This design was run with a modified .lib file in place of the original IHP SG13G2 PDK's. Gate delays, capacitances and power were changed (see the excerpt below), so these are not the results of the original IHP SG13G2. The PDK's .lef, .gds and wire RC files are unchanged.

`src/rtl/audio_pkg.sv`:
```
// Shared constants and types for the I2S audio demo: divider bit map, frame
// geometry and the sample type.
package audio_pkg;

  localparam int DIV_W       = 11;
  localparam int MCLK_BIT    = 2;
  localparam int BCLK_BIT    = 4;
  localparam int SLOT_LSB    = 5;
  localparam int SLOT_MSB    = 10;

  localparam int SLOT_BITS   = 32;   // system clocks per I2S slot
  localparam int SAMPLE_W    = 16;
  localparam int FRAME_SLOTS = 64;

  typedef logic signed [SAMPLE_W-1:0] sample_t;

  // Left word then right word, each a 16-bit sample padded to 32 slots.
  function automatic logic [FRAME_SLOTS-1:0] frame_word(input sample_t s);
    return {s, 16'h0000, s, 16'h0000};
  endfunction

endpackage

```
`src/rtl/audio_i2s_tx.sv`:
```
// Philips I2S transmitter: free-running divider, MCLK/BCLK/WS generation and a
// 64-bit frame shift register with the standard one-bit data delay.
module i2s_tx
  import audio_pkg::*;
(
  input  logic    clk,
  input  logic    rst_n,
  input  sample_t sample,
  output logic    load,
  output logic    mclk,
  output logic    bclk,
  output logic    sync,
  output logic    tx
);

  logic [DIV_W-1:0]       div;
  logic [FRAME_SLOTS-1:0] shreg;
  logic                   slot_end;

  // Last clock of a slot: the next edge is a BCLK falling edge.
  assign slot_end = (div[SLOT_LSB-1:0] == SLOT_LSB'(SLOT_BITS - 1));
  // Loading on the slot-0 -> slot-1 boundary gives the one-bit I2S delay.
  assign load     = (div == DIV_W'(SLOT_BITS - 1));

  // NOTE: sequential state uses non-blocking assignments so every flop samples
  // the pre-edge values of the others, which keeps all outputs one clk behind.
  always_ff @(posedge clk or negedge rst_n) begin
    if (!rst_n) begin
      div   <= '0;
      shreg <= '0;
      mclk  <= 1'b0;
      bclk  <= 1'b0;
      sync  <= 1'b0;
      tx    <= 1'b0;
    end else begin
      div <= div + 1'b1;
      if (load)
        shreg <= frame_word(sample);
      else if (slot_end)
        shreg <= {shreg[FRAME_SLOTS-2:0], 1'b0};
      mclk <= div[MCLK_BIT];
      bclk <= div[BCLK_BIT];
      sync <= div[SLOT_MSB];
      tx   <= shreg[FRAME_SLOTS-1];
    end
  end

endmodule

```
`src/rtl/audio_i2s_top.sv`:
```
// Audio demo top: square-wave tone generator feeding the I2S transmitter,
// plus heartbeat, polarity and running LEDs.
module audio_i2s_top
  import audio_pkg::*;
#(
  parameter sample_t AMPLITUDE    = 16'sh2000,
  parameter int      TONE_HALF    = 24,
  parameter int      LED_DIV_BITS = 26
) (
  input  logic clk1000,
  input  logic cpu_reset0,
  output logic user_led0,
  output logic user_led1,
  output logic user_led2,
  output logic i2s_tx_mclk0,
  output logic i2s_tx0_clk,
  output logic i2s_tx0_sync,
  output logic i2s_tx0_tx
);

  localparam int TONE_W = (TONE_HALF > 1) ? $clog2(TONE_HALF) : 1;

  logic                    load;
  logic                    tone_neg;
  logic [TONE_W-1:0]       tone_cnt;
  logic [LED_DIV_BITS-2:0] led_cnt;
  logic                    led_msb;
  sample_t                 sample;

  assign sample = tone_neg ? sample_t'(-AMPLITUDE) : AMPLITUDE;

  i2s_tx u_i2s_tx (
    .clk    (clk1000),
    .rst_n  (cpu_reset0),
    .sample (sample),
    .load   (load),
    .mclk   (i2s_tx_mclk0),
    .bclk   (i2s_tx0_clk),
    .sync   (i2s_tx0_sync),
    .tx     (i2s_tx0_tx)
  );

  // The heartbeat MSB is kept as a toggle flop over the lower counter bits,
  // which behaves exactly like the top bit of a LED_DIV_BITS-wide counter.
  always_ff @(posedge clk1000 or negedge cpu_reset0) begin
    if (!cpu_reset0) begin
      tone_neg  <= 1'b0;
      tone_cnt  <= '0;
      led_cnt   <= '0;
      led_msb   <= 1'b0;
      user_led0 <= 1'b0;
      user_led1 <= 1'b0;
      user_led2 <= 1'b0;
    end else begin
      if (load) begin
        if (tone_cnt == TONE_W'(TONE_HALF - 1)) begin
          tone_cnt <= '0;
          tone_neg <= ~tone_neg;
        end else begin
          tone_cnt <= tone_cnt + 1'b1;
        end
      end
      led_cnt <= led_cnt + 1'b1;
      if (&led_cnt)
        led_msb <= ~led_msb;
      user_led0 <= led_msb;
      user_led1 <= ~tone_neg;
      user_led2 <= 1'b1;
    end
  end

endmodule

```
`config.mk`:
```
export PLATFORM = ihp-sg13g2
export DESIGN_NAME = audio_i2s_top
export DESIGN_NICKNAME = d
export VERILOG_FILES = /design/src/rtl/audio_pkg.sv /design/src/rtl/audio_i2s_tx.sv /design/src/rtl/audio_i2s_top.sv
export SDC_FILE = /design/constraint.sdc
export NUM_CORES = 1
export LEC_CHECK = 0
export BUFFER_PORTS_ARGS = -buffer_cell sg13g2_buf_1
export CORE_AREA = 25 25 171 116
export CTS_BUF_LIST = sg13g2_buf_8
export CTS_CLUSTER_SIZE = 7
export DETAILED_ROUTE_END_ITERATION = 10
export DIE_AREA = 0 0 196 141
export LIB_FILES = /design/modified/sg13g2_stdcell_typ_1p20V_25C.lib
export PLACE_DENSITY = 0.77
export SLEW_MARGIN = 20
export SYNTH_ARGS = -nofsm -noshare
export SYNTH_HDL_FRONTEND = slang
export SYNTH_SLANG_ARGS = --single-unit
```
`constraint.sdc`:
```
create_clock -name clk1000 -period 3 [get_ports clk1000]
set_input_delay 0.6 -clock clk1000 [delete_from_list [all_inputs] [get_ports clk1000]]
set_output_delay 0.6 -clock clk1000 [all_outputs]
set_load 0.02 [all_outputs]
```
`ihp-sg13g2_excerpts/config.mk`:
```
# Excerpt of ihp-sg13g2/config.mk
# The design's config.mk overrides what is set with ?=.
export DONT_USE_CELLS += \
sg13g2_lgcp_1 \
sg13g2_sighold \
sg13g2_slgcp_1 \
sg13g2_dfrbp_2
export CORE_MARGIN ?= 17.5
export PLACE_DENSITY ?= 0.65
export MIN_ROUTING_LAYER    ?= Metal2
export MAX_ROUTING_LAYER    ?= Metal5
```
`ihp-sg13g2_excerpts/tech.lef`:
```
# Excerpt of ihp-sg13g2/lef/sg13g2_tech.lef
LAYER Metal1
  TYPE ROUTING ;
  DIRECTION HORIZONTAL ;
  PITCH 0.42 ;
  WIDTH 0.16 ;
END Metal1
LAYER Metal2
  TYPE ROUTING ;
  DIRECTION VERTICAL ;
  PITCH 0.48 ;
  WIDTH 0.20 ;
END Metal2
LAYER Metal3
  TYPE ROUTING ;
  DIRECTION HORIZONTAL ;
  PITCH 0.42 ;
  WIDTH 0.20 ;
END Metal3
LAYER Metal4
  TYPE ROUTING ;
  DIRECTION VERTICAL ;
  PITCH 0.48 ;
  WIDTH 0.20 ;
END Metal4
LAYER Metal5
  TYPE ROUTING ;
  DIRECTION HORIZONTAL ;
  PITCH 0.42 ;
  WIDTH 0.20 ;
END Metal5
# Excerpt of ihp-sg13g2/lef/sg13g2_stdcell.lef
SITE CoreSite
  CLASS CORE ;
  SIZE 0.48 BY 3.78 ;
END CoreSite
```
`ihp-sg13g2_excerpts/setRC.tcl`:
```
# Excerpt of ihp-sg13g2/setRC.tcl
# Resistance in kohm and capacitance in pF, per um of wire. Final timing uses extracted values instead.
set_layer_rc -layer Metal2 -resistance 2.53519E-03 -capacitance 1.69121E-04
set_layer_rc -layer Metal3 -resistance 1.54329E-03 -capacitance 1.82832E-04
set_layer_rc -layer Metal4 -resistance 6.31424E-04 -capacitance 1.66454E-04
set_layer_rc -layer Metal5 -resistance 6.84051E-04 -capacitance 8.57431E-05
set_wire_rc -signal -resistance 2.07259E-03 -capacitance 1.73072E-04
set_wire_rc -clock -resistance 2.48603E-03 -capacitance 1.44812E-04
```
`ihp-sg13g2_excerpts/modified/cells.lib`:
```
/* modified .lib (not the original values) */
/* An excerpt, not the whole library; the values are the modified ones that the flow read. It holds,
   for a selection of cell families, the type with the most instances after synthesis. It also
   covers part of the worst setup path after layout. Delay tables are given for some arcs of that
   path, cut to the rows and columns near its slews and loads. Where several tables fit an arc's
   edges, the slowest sets its delay; tables that set no delay on this path are left out. The other
   tables are samples, cut to their first index points. Other cells, attributes and tables are
   omitted. */
/* /design/modified/sg13g2_stdcell_typ_1p20V_25C.lib (modified) */
library (sg13g2_stdcell_typ_1p20V_25C) {
  delay_model : table_lookup;
  capacitive_load_unit (1,pf);
  leakage_power_unit : "1pW";
  time_unit : "1ns";
  voltage_unit : "1V";
  input_threshold_pct_fall : 50;
  input_threshold_pct_rise : 50;
  nom_voltage : 1.2;
  output_threshold_pct_fall : 50;
  output_threshold_pct_rise : 50;
  slew_lower_threshold_pct_fall : 20;
  slew_lower_threshold_pct_rise : 20;
  slew_upper_threshold_pct_fall : 80;
  slew_upper_threshold_pct_rise : 80;
  power_lut_template (POWER_7x7ds1) {
    variable_1 : input_transition_time;
    variable_2 : total_output_net_capacitance;
  }
  lu_table_template (TIMING_DELAY_7x7ds1) {
    variable_1 : input_net_transition;
    variable_2 : total_output_net_capacitance;
  }
  power_lut_template (passive_POWER_7x1ds1) {
    variable_1 : input_transition_time;
  }
  cell (sg13g2_a21o_1) {
    area : 12.7008;
    cell_leakage_power : 258.022;
    pin (X) {
      direction : "output";
      function : "((A1*A2)+B1)";
      timing () {
        related_pin : "A2";
        timing_sense : positive_unate;
        timing_type : combinational;
        when : "!B1";
        cell_fall (TIMING_DELAY_7x7ds1) {
          index_1 ("0.174, 0.3294");
          index_2 ("0.001, 0.0234, 0.039");
          values ( \
            "0.277931, 0.398321, 0.464232", \
            "0.336678, 0.462582, 0.529246" \
          );
        }
      }
      internal_power () {
        related_pin : "B1";
        rise_power (POWER_7x7ds1) {
          index_1 ("0.0186, 0.0966, 0.174");
          index_2 ("0.001, 0.0234, 0.039");
          values ( \
            "0.00380754, 0.00406106, 0.00406194", \
            "0.00359064, 0.0038058, 0.00388749", \
            "0.00359496, 0.00373825, 0.0037477" \
          );
        }
      }
    }
    pin (A1) {
      direction : "input";
      capacitance : 0.00298934;
    }
    pin (A2) {
      direction : "input";
      capacitance : 0.00308807;
    }
    pin (B1) {
      direction : "input";
      capacitance : 0.00289479;
    }
  }
  cell (sg13g2_and2_1) {
    area : 9.072;
    cell_leakage_power : 151.371;
    pin (X) {
      direction : "output";
      function : "(A*B)";
      timing () {
        related_pin : "A";
        timing_sense : positive_unate;
        timing_type : combinational;
        cell_rise (TIMING_DELAY_7x7ds1) {
          index_1 ("0.0186, 0.0966, 0.174");
          index_2 ("0.001, 0.0234, 0.039");
          values ( \
            "0.102098, 0.208026, 0.275329", \
            "0.15167, 0.259097, 0.326283", \
            "0.184201, 0.2929, 0.360434" \
          );
        }
      }
    }
    pin (A) {
      direction : "input";
      capacitance : 0.00261884;
    }
    pin (B) {
      direction : "input";
      capacitance : 0.0026122;
    }
  }
  cell (sg13g2_buf_1) {
    area : 7.2576;
    cell_leakage_power : 215.118;
    pin (X) {
      direction : "output";
      function : "A";
      timing () {
        related_pin : "A";
        timing_sense : positive_unate;
        timing_type : combinational;
        cell_fall (TIMING_DELAY_7x7ds1) {
          index_1 ("0.174, 0.3294");
          index_2 ("0.0234, 0.039");
          values ( \
            "0.238657, 0.289842", \
            "0.2841, 0.335146" \
          );
        }
      }
    }
    pin (A) {
      direction : "input";
      capacitance : 0.00287451;
    }
  }
  cell (sg13g2_dfrbpq_1) {
    area : 48.9888;
    cell_leakage_power : 643.25;
    pin (Q) {
      direction : "output";
      function : "IQ";
      timing () {
        related_pin : "CLK";
        timing_sense : non_unate;
        timing_type : rising_edge;
        cell_fall (TIMING_DELAY_7x7ds1) {
          index_1 ("0.0186, 0.0966, 0.174");
          index_2 ("0.001, 0.0234");
          values ( \
            "0.185142, 0.250942", \
            "0.230273, 0.296224", \
            "0.260612, 0.326528" \
          );
        }
      }
    }
    pin (CLK) {
      direction : "input";
      capacitance : 0.00312974;
      internal_power () {
        rise_power (passive_POWER_7x1ds1) {
          index_1 ("0.0186, 0.0966");
          values ( \
            "0.0058548, 0.00565007" \
          );
        }
      }
    }
    pin (D) {
      direction : "input";
      capacitance : 0.00160417;
    }
    pin (RESET_B) {
      direction : "input";
      capacitance : 0.00574793;
    }
    ff (IQ,IQN) {
      clear : "RESET_B'";
      clocked_on : "CLK";
      next_state : "D";
    }
  }
  cell (sg13g2_inv_1) {
    area : 5.4432;
    cell_leakage_power : 90.7246;
    pin (Y) {
      direction : "output";
      function : "!(A)";
      timing () {
        related_pin : "A";
        timing_sense : negative_unate;
        timing_type : combinational;
        cell_rise (TIMING_DELAY_7x7ds1) {
          index_1 ("0.0186, 0.0966");
          index_2 ("0.001, 0.0234");
          values ( \
            "0.0234438, 0.0967825", \
            "0.0454101, 0.145212" \
          );
        }
      }
    }
    pin (A) {
      direction : "input";
      capacitance : 0.00266673;
    }
  }
  cell (sg13g2_mux2_1) {
    area : 18.144;
    cell_leakage_power : 357.192;
    pin (X) {
      direction : "output";
      function : "(!S*A0)+(S*A1)";
      timing () {
        related_pin : "A0";
        timing_sense : positive_unate;
        timing_type : combinational;
        cell_rise (TIMING_DELAY_7x7ds1) {
          index_1 ("0.0186, 0.0966");
          index_2 ("0.001, 0.0234");
          values ( \
            "0.113533, 0.215019", \
            "0.164568, 0.266532" \
          );
        }
      }
    }
    pin (A0) {
      direction : "input";
      capacitance : 0.00261372;
    }
    pin (A1) {
      direction : "input";
      capacitance : 0.00271153;
    }
    pin (S) {
      direction : "input";
      capacitance : 0.00474729;
    }
  }
  cell (sg13g2_nand2_1) {
    area : 7.2576;
    cell_leakage_power : 95.8698;
    pin (Y) {
      direction : "output";
      function : "!(A*B)";
      timing () {
        related_pin : "A";
        timing_sense : negative_unate;
        timing_type : combinational;
        cell_rise (TIMING_DELAY_7x7ds1) {
          index_1 ("0.0186, 0.0966");
          index_2 ("0.001, 0.0234");
          values ( \
            "0.0279431, 0.106838", \
            "0.0537579, 0.159301" \
          );
        }
      }
    }
    pin (A) {
      direction : "input";
      capacitance : 0.00314566;
    }
    pin (B) {
      direction : "input";
      capacitance : 0.00324615;
    }
  }
  cell (sg13g2_nor2_1) {
    area : 7.2576;
    cell_leakage_power : 90.3866;
    pin (Y) {
      direction : "output";
      function : "!(A+B)";
    }
    pin (A) {
      direction : "input";
      capacitance : 0.00364882;
    }
    pin (B) {
      direction : "input";
      capacitance : 0.00350287;
    }
  }
  cell (sg13g2_nor2_2) {
    area : 10.8864;
    pin (Y) {
      direction : "output";
      function : "!(A+B)";
      timing () {
        related_pin : "B";
        timing_sense : negative_unate;
        timing_type : combinational;
        cell_fall (TIMING_DELAY_7x7ds1) {
          index_1 ("0.0966, 0.174, 0.3294, 0.6408");
          index_2 ("0.001, 0.0234, 0.039");
          values ( \
            "0.0737896, 0.166265, 0.20903", \
            "0.0927912, 0.21557, 0.270273", \
            "0.115704, 0.287176, 0.360121", \
            "0.14472, 0.386869, 0.491458" \
          );
        }
      }
    }
    pin (A) {
      direction : "input";
      capacitance : 0.00696398;
    }
    pin (B) {
      direction : "input";
      capacitance : 0.00672518;
    }
  }
  cell (sg13g2_or2_1) {
    area : 9.072;
    cell_leakage_power : 201.066;
    pin (X) {
      direction : "output";
      function : "(A+B)";
    }
    pin (A) {
      direction : "input";
      capacitance : 0.00264156;
    }
    pin (B) {
      direction : "input";
      capacitance : 0.00245792;
    }
  }
  cell (sg13g2_or4_1) {
    area : 14.5152;
    pin (X) {
      direction : "output";
      function : "(A+B+C+D)";
      timing () {
        related_pin : "A";
        timing_sense : positive_unate;
        timing_type : combinational;
        cell_fall (TIMING_DELAY_7x7ds1) {
          index_1 ("0.0186, 0.0966, 0.174");
          index_2 ("0.001, 0.0234, 0.039");
          values ( \
            "0.36147, 0.530186, 0.609849", \
            "0.412269, 0.580945, 0.662002", \
            "0.448914, 0.618804, 0.699178" \
          );
        }
      }
    }
    pin (A) {
      direction : "input";
      capacitance : 0.002769;
    }
    pin (B) {
      direction : "input";
      capacitance : 0.00267195;
    }
    pin (C) {
      direction : "input";
      capacitance : 0.0026369;
    }
    pin (D) {
      direction : "input";
      capacitance : 0.00254905;
    }
  }
  cell (sg13g2_tiehi) {
    area : 7.2576;
    cell_leakage_power : 58.0661;
    pin (L_HI) {
      direction : "output";
      function : "1";
    }
  }
  cell (sg13g2_xnor2_1) {
    area : 14.5152;
    cell_leakage_power : 173.343;
    pin (Y) {
      direction : "output";
      function : "!(A^B)";
      timing () {
        related_pin : "A";
        timing_sense : non_unate;
        timing_type : combinational;
        cell_rise (TIMING_DELAY_7x7ds1) {
          index_1 ("0.0186, 0.0966, 0.174");
          index_2 ("0.001, 0.0234");
          values ( \
            "0.0723468, 0.247932", \
            "0.108977, 0.290715", \
            "0.131733, 0.327668" \
          );
        }
      }
      internal_power () {
        related_pin : "B";
        rise_power (POWER_7x7ds1) {
          index_1 ("0.0186, 0.0966");
          index_2 ("0.001, 0.0234");
          values ( \
            "0.00620463, 0.00617885", \
            "0.00594163, 0.00606459" \
          );
        }
      }
    }
    pin (A) {
      direction : "input";
      capacitance : 0.00573423;
    }
    pin (B) {
      direction : "input";
      capacitance : 0.00519008;
    }
  }
}
```
The following results are with the modified .lib, not the original.
Use of the excerpt's cells after synthesis
{"cell": "dfrbpq_1", "count": 85, "area_um2": 4164.0}
{"cell": "xnor2_1", "count": 33, "area_um2": 479.0}
{"cell": "and2_1", "count": 31, "area_um2": 281.2}
{"cell": "a21o_1", "count": 30, "area_um2": 381.0}
{"cell": "nand2_1", "count": 16, "area_um2": 116.1}
{"cell": "inv_1", "count": 13, "area_um2": 70.8}
{"cell": "nor2_1", "count": 7, "area_um2": 50.8}
{"cell": "buf_1", "count": 5, "area_um2": 36.3}
{"cell": "mux2_1", "count": 2, "area_um2": 36.3}
{"cell": "nor2_2", "count": 2, "area_um2": 21.8}
{"cell": "or2_1", "count": 2, "area_um2": 18.1}
{"cell": "or4_1", "count": 1, "area_um2": 14.5}
{"cell": "tiehi", "count": 1, "area_um2": 7.3}
{"cell": "types not in the excerpt (14)", "count": 52, "area_um2": 609.4}
{"cell": "all cells", "count": 280, "area_um2": 6286.7}

Worst setup path after layout, arc by arc
Loads are pin plus wire capacitance. Wire resistance can move a delay away from a plain table lookup.
{"block": "layout_path_start", "kind": "reg2reg", "launch_clock_arrival_ns": 0.3812}
{"cell": "dfrbpq_1", "arc": "CLK to Q", "edge_in_out": "rise to fall", "wire_delay_in_ns": 0.0000, "input_transition_ns": 0.0484, "output_load_pF": 0.0217, "cell_delay_ns": 0.2631, "t_out_ns": 0.6444}
{"cell": "or4_1", "arc": "A to X", "edge_in_out": "fall to fall", "wire_delay_in_ns": 0.0001, "input_transition_ns": 0.0889, "output_load_pF": 0.0182, "cell_delay_ns": 0.5366, "t_out_ns": 1.1810}
{"cell": "nor2_2", "arc": "A to Y", "edge_in_out": "fall to rise", "wire_delay_in_ns": 0.0002, "input_transition_ns": 0.1804, "output_load_pF": 0.0239, "cell_delay_ns": 0.3130, "t_out_ns": 1.4942}
{"cell": "nor2_2", "arc": "B to Y", "edge_in_out": "rise to fall", "wire_delay_in_ns": 0.0003, "input_transition_ns": 0.2442, "output_load_pF": 0.0293, "cell_delay_ns": 0.2714, "t_out_ns": 1.7659}
{"cell": "buf_1", "arc": "A to X", "edge_in_out": "fall to fall", "wire_delay_in_ns": 0.0006, "input_transition_ns": 0.1867, "output_load_pF": 0.0376, "cell_delay_ns": 0.2884, "t_out_ns": 2.0549}
{"cell": "a21o_1", "arc": "A2 to X", "edge_in_out": "fall to fall", "wire_delay_in_ns": 0.0003, "input_transition_ns": 0.1790, "output_load_pF": 0.0059, "cell_delay_ns": 0.3063, "t_out_ns": 2.3616}
{"block": "layout_path_end", "t_arrival_ns": 2.3616, "required_time_ns": 3.2311, "slack_ns": 0.8695}

The following results are with the modified .lib, not the original.
==> flow_metrics.tcl <==
set metrics [dict create \
    ios 9 \
    filler_cell_count_in_the_final_layout 670 \
    fin_crit_sh_pct 71.0 \
    timing_worst_setup_path_type "register to register" \
    cts_buffer_count 17 \
    layout.cell_area.non_filler_mm2 0.00692 \
    hpwlAfterDp_mm 5.45 \
    initial_antenna_violation_count 0 \
    grt_pass1_vias 2171 \
    detail_route_antenna_nets 0 \
    setup_viol_count_final 0 \
    initial_core_util_pct 49.7 \
    most_frequent_standard_cell_in_the_layout_excluding_fill_and_tap_cells "dfrbpq_1" \
    final.setup_skew_ns 0.00713 \
    clockRootBuffer "buf_8" \
    yosys_warnings 1 \
    synth_nets 282 \
    maximum_buffer_depth_of_the_clock_tree 2 \
    synth_area_per_cell_um2 22.5 \
    die_extent_in_y_um 141 \
    die_width_um 196 \
    layout_common_cells "85 x dfrbpq_1, 33 x xnor2_1, 33 x buf_1" \
    drt_first_iter_violations 103 \
    ys_seq_elements 85 \
    sequentialPowerShare_pct 54.8 \
    yosysUniqueCellTypes 27 \
    drtPass1Iterations 4 \
    holdCritPathClass "register to register" \
    clockPowerShare_pct 43.8 \
    critical_path.endpoint_type "register" \
    worst_slew_pin_slew_ns 0.600 \
    synthesis.area_mm2 0.00629 \
    cts-resized-gates 0 \
    globalRouteTotalUtil_pct 4.02 \
    clock_sink_count 85 \
    floorplan.rows 23 \
    crit_fanout 8 \
    dp_cells 307 \
    timing.fmax_mhz 469 \
    final_worst_path_period_need_ns 2.13 \
    post_placement_cell_area_mm2 0.00646 \
    failed_checks "fanout limit" \
    cell_internal_pwr_w 0.00112 \
    drc 0 \
    cp.required_ns 3.23 \
    finalWirelength_mm 7.76 \
    clock_tree.htree_level_count 4 \
    design.core.area_mm2 0.0126 \
    switching_share_pct 23.1 \
    static-leakage-power_nw 426 \
    number_of_input_and_output_port_buffers_inserted 8 \
    design.final.nets 328 \
    tapcell.inserted 0 \
    grt_pass1_wl_mm 12.8 \
    cts_tree "built" \
    netSwitchingPower_w 0.000337 \
    final_layout_size_suffix_gt1_share_pct 7.46 \
    detailroute.via_count 2068 \
    pins_over_their_fanout_limit 1 \
    seq_area_frac_synth_pct 66.2 \
    final-max-slew-violation-count 0 \
    share_comb_of_total_power_pct 1.4 \
    syn-instance-count 280 \
    viasPerCell 6.17 \
    status "complete, but fails checks" \
    final_cells 335 \
    timing_hold_violations_final 0 \
    worstPathArrival_ns 2.36 \
    clkLatencyLatePin_ns 0.39 \
    vdd_ir_drop_max_mv 3.86 \
    flow.area_growth_from_synthesis_pct 10.1 \
    holdBufCountCts 0 \
    grt_start_max_net_pins 17 \
    cap_violations 0 \
    rsz_0062_raised_after_global_routing "false" \
    worst_slew_margin_rel_pct 76.1 \
    globalRoute.totalOverflow 0 \
    cts_setup_buffers 0 \
    setup_total_negative_slack_ns 0 \
    cts.clk_slew.worst_paths_ns 0.05 \
    powerDensity_mw_per_mm2 210 \
    gp_congestion 0.470 \
    design.die.area_mm2 0.0276 \
    cp-start-kind "register" \
    num_antenna_cells 0 \
    post_detailed_route_wirelength_per_cell_um 23.2 \
]
cells in the mapped netlist:
cell type / number / share of area [%]
dfrbpq_1: 85 / 66
xnor2_1: 33 / 7.6
and2_1: 31 / 4.5
a21o_1: 30 / 6.1
nand2_1: 16 / 1.8
nand3_1: 14 / 2.0
inv_1: 13 / 1.1
nand4_1: 12 / 2.1
nor2_1: 7 / 0.81
xor2_1: 6 / 1.4
a22oi_1: 5 / 0.86
buf_1: 5 / 0.58
and4_1: 2 / 0.46
mux2_1: 2 / 0.58
nor2_2: 2 / 0.35
nor2b_1: 2 / 0.29
nor3_1: 2 / 0.29
nor3_2: 2 / 0.52
nor4_2: 2 / 0.69
or2_1: 2 / 0.29
a21oi_1: 1 / 0.14
and3_1: 1 / 0.20
buf_2: 1 / 0.14
buf_4: 1 / 0.23
buf_8: 1 / 0.38
or4_1: 1 / 0.23
tiehi: 1 / 0.12
cell type report:
class	instances	area, um2	share of cell area, %
clock buffers	17	401	5.79
flip-flops and latches	85	4160	60.2
multi-input cells	173	1960	28.3
clock inverters	11	59.9	0.865
tie cells	1	7.26	0.105
inverters	13	70.8	1.02
repair buffers	35	258	3.72
flip-flops by register name (all words and copies together), names as in the netlist:
signal          cells
led_cnt            25
led_msb             1
tone_cnt            5
tone_neg            1
u_i2s_tx.bclk       1
u_i2s_tx.div       11
u_i2s_tx.mclk       1
u_i2s_tx.shreg     35
u_i2s_tx.sync       1
u_i2s_tx.tx         1
user_led0           1
user_led1           1
user_led2           1
metal layers:
layer / share of wire (%) / vias to the layer above / wire length (um) / global-route usage (%)
Metal1: - / 1112 / - / -
Metal2: 52 / 944 / 4000 / 9.38
Metal3: 47 / 12 / 3680 / 6.96
Metal4: 0.93 / 0 / 72 / 0
Metal5: 0 / - / 0 / 0
power groups by stage:
stage | sequential [W] | combinational (W) | clock (W)
2_1_floorplan | 0.000810 | 0.0000000722 | 0
3_3_place_gp | 0.000809 | 0.0000202 | 0
3_5_place_dp | 0.000809 | 0.0000205 | 0
4_1_cts | 0.000797 | 0.0000208 | 0.000656
5_1_grt | 0.000796 | 0.0000228 | 0.000700
6_report | 0.000797 | 0.0000203 | 0.000637
kinds of logic (layout without fill, tap and decap cells):
family / count (synthesis) / in the layout / synth area share (%)
DFF: 85 / 85 / 66.2
other: 1 / 1 / 0.115
muxes: 2 / 2 / 0.577
and+or+nand+nor: 96 / 96 / 14.5
xor gates and xnor gates: 39 / 39 / 9.00
AOI/OAI and AO/OA: 36 / 36 / 7.07
buffers and inverters: 21 / 76 / 2.45
per-stage QoR:
step           util (%)  worst slack, ns  total power (W)  hold slack, ns
3_3_place_gp       51.1            0.943         0.000829           0.241
3_5_place_dp       51.1            0.857         0.000830           0.245
4_1_cts            54.7            0.838          0.00147           0.263
5_1_grt            54.7            0.658          0.00152           0.268
2_1_floorplan         -             1.15         0.000810           0.233
6_report           54.7            0.869          0.00145           0.262
critical path, cell delays in order (launching register included):
cell and delay, ns:
dfrbpq_1 0.26, or4_1 0.54, nor2_2 0.31, nor2_2 0.27
buf_1 0.29, a21o_1 0.31
final timing paths:
path / endpoint / startpoint / cells after the start / slack, ns
setup / recovery: u_i2s_tx.shreg[57]$_DFFE_PN0P_ / u_i2s_tx.div[5]$_DFF_PN0_ / 5 / 0.87
hold reg to reg: u_i2s_tx.tx$_DFF_PN0_ / u_i2s_tx.shreg[63]$_DFFE_PN0P_ / 0 / 0.26
min in group asynchronous: u_i2s_tx.shreg[33]$_DFFE_PN0P_ / cpu_reset0 / 1 / 0.61
max in group asynchronous: u_i2s_tx.shreg[54]$_DFFE_PN0P_ / cpu_reset0 / 3 / 1.51
setup reg to reg: u_i2s_tx.shreg[57]$_DFFE_PN0P_ / u_i2s_tx.div[5]$_DFF_PN0_ / 5 / 0.87
hold / removal: u_i2s_tx.tx$_DFF_PN0_ / u_i2s_tx.shreg[63]$_DFFE_PN0P_ / 0 / 0.26
(Power assumes the default switching activity.)
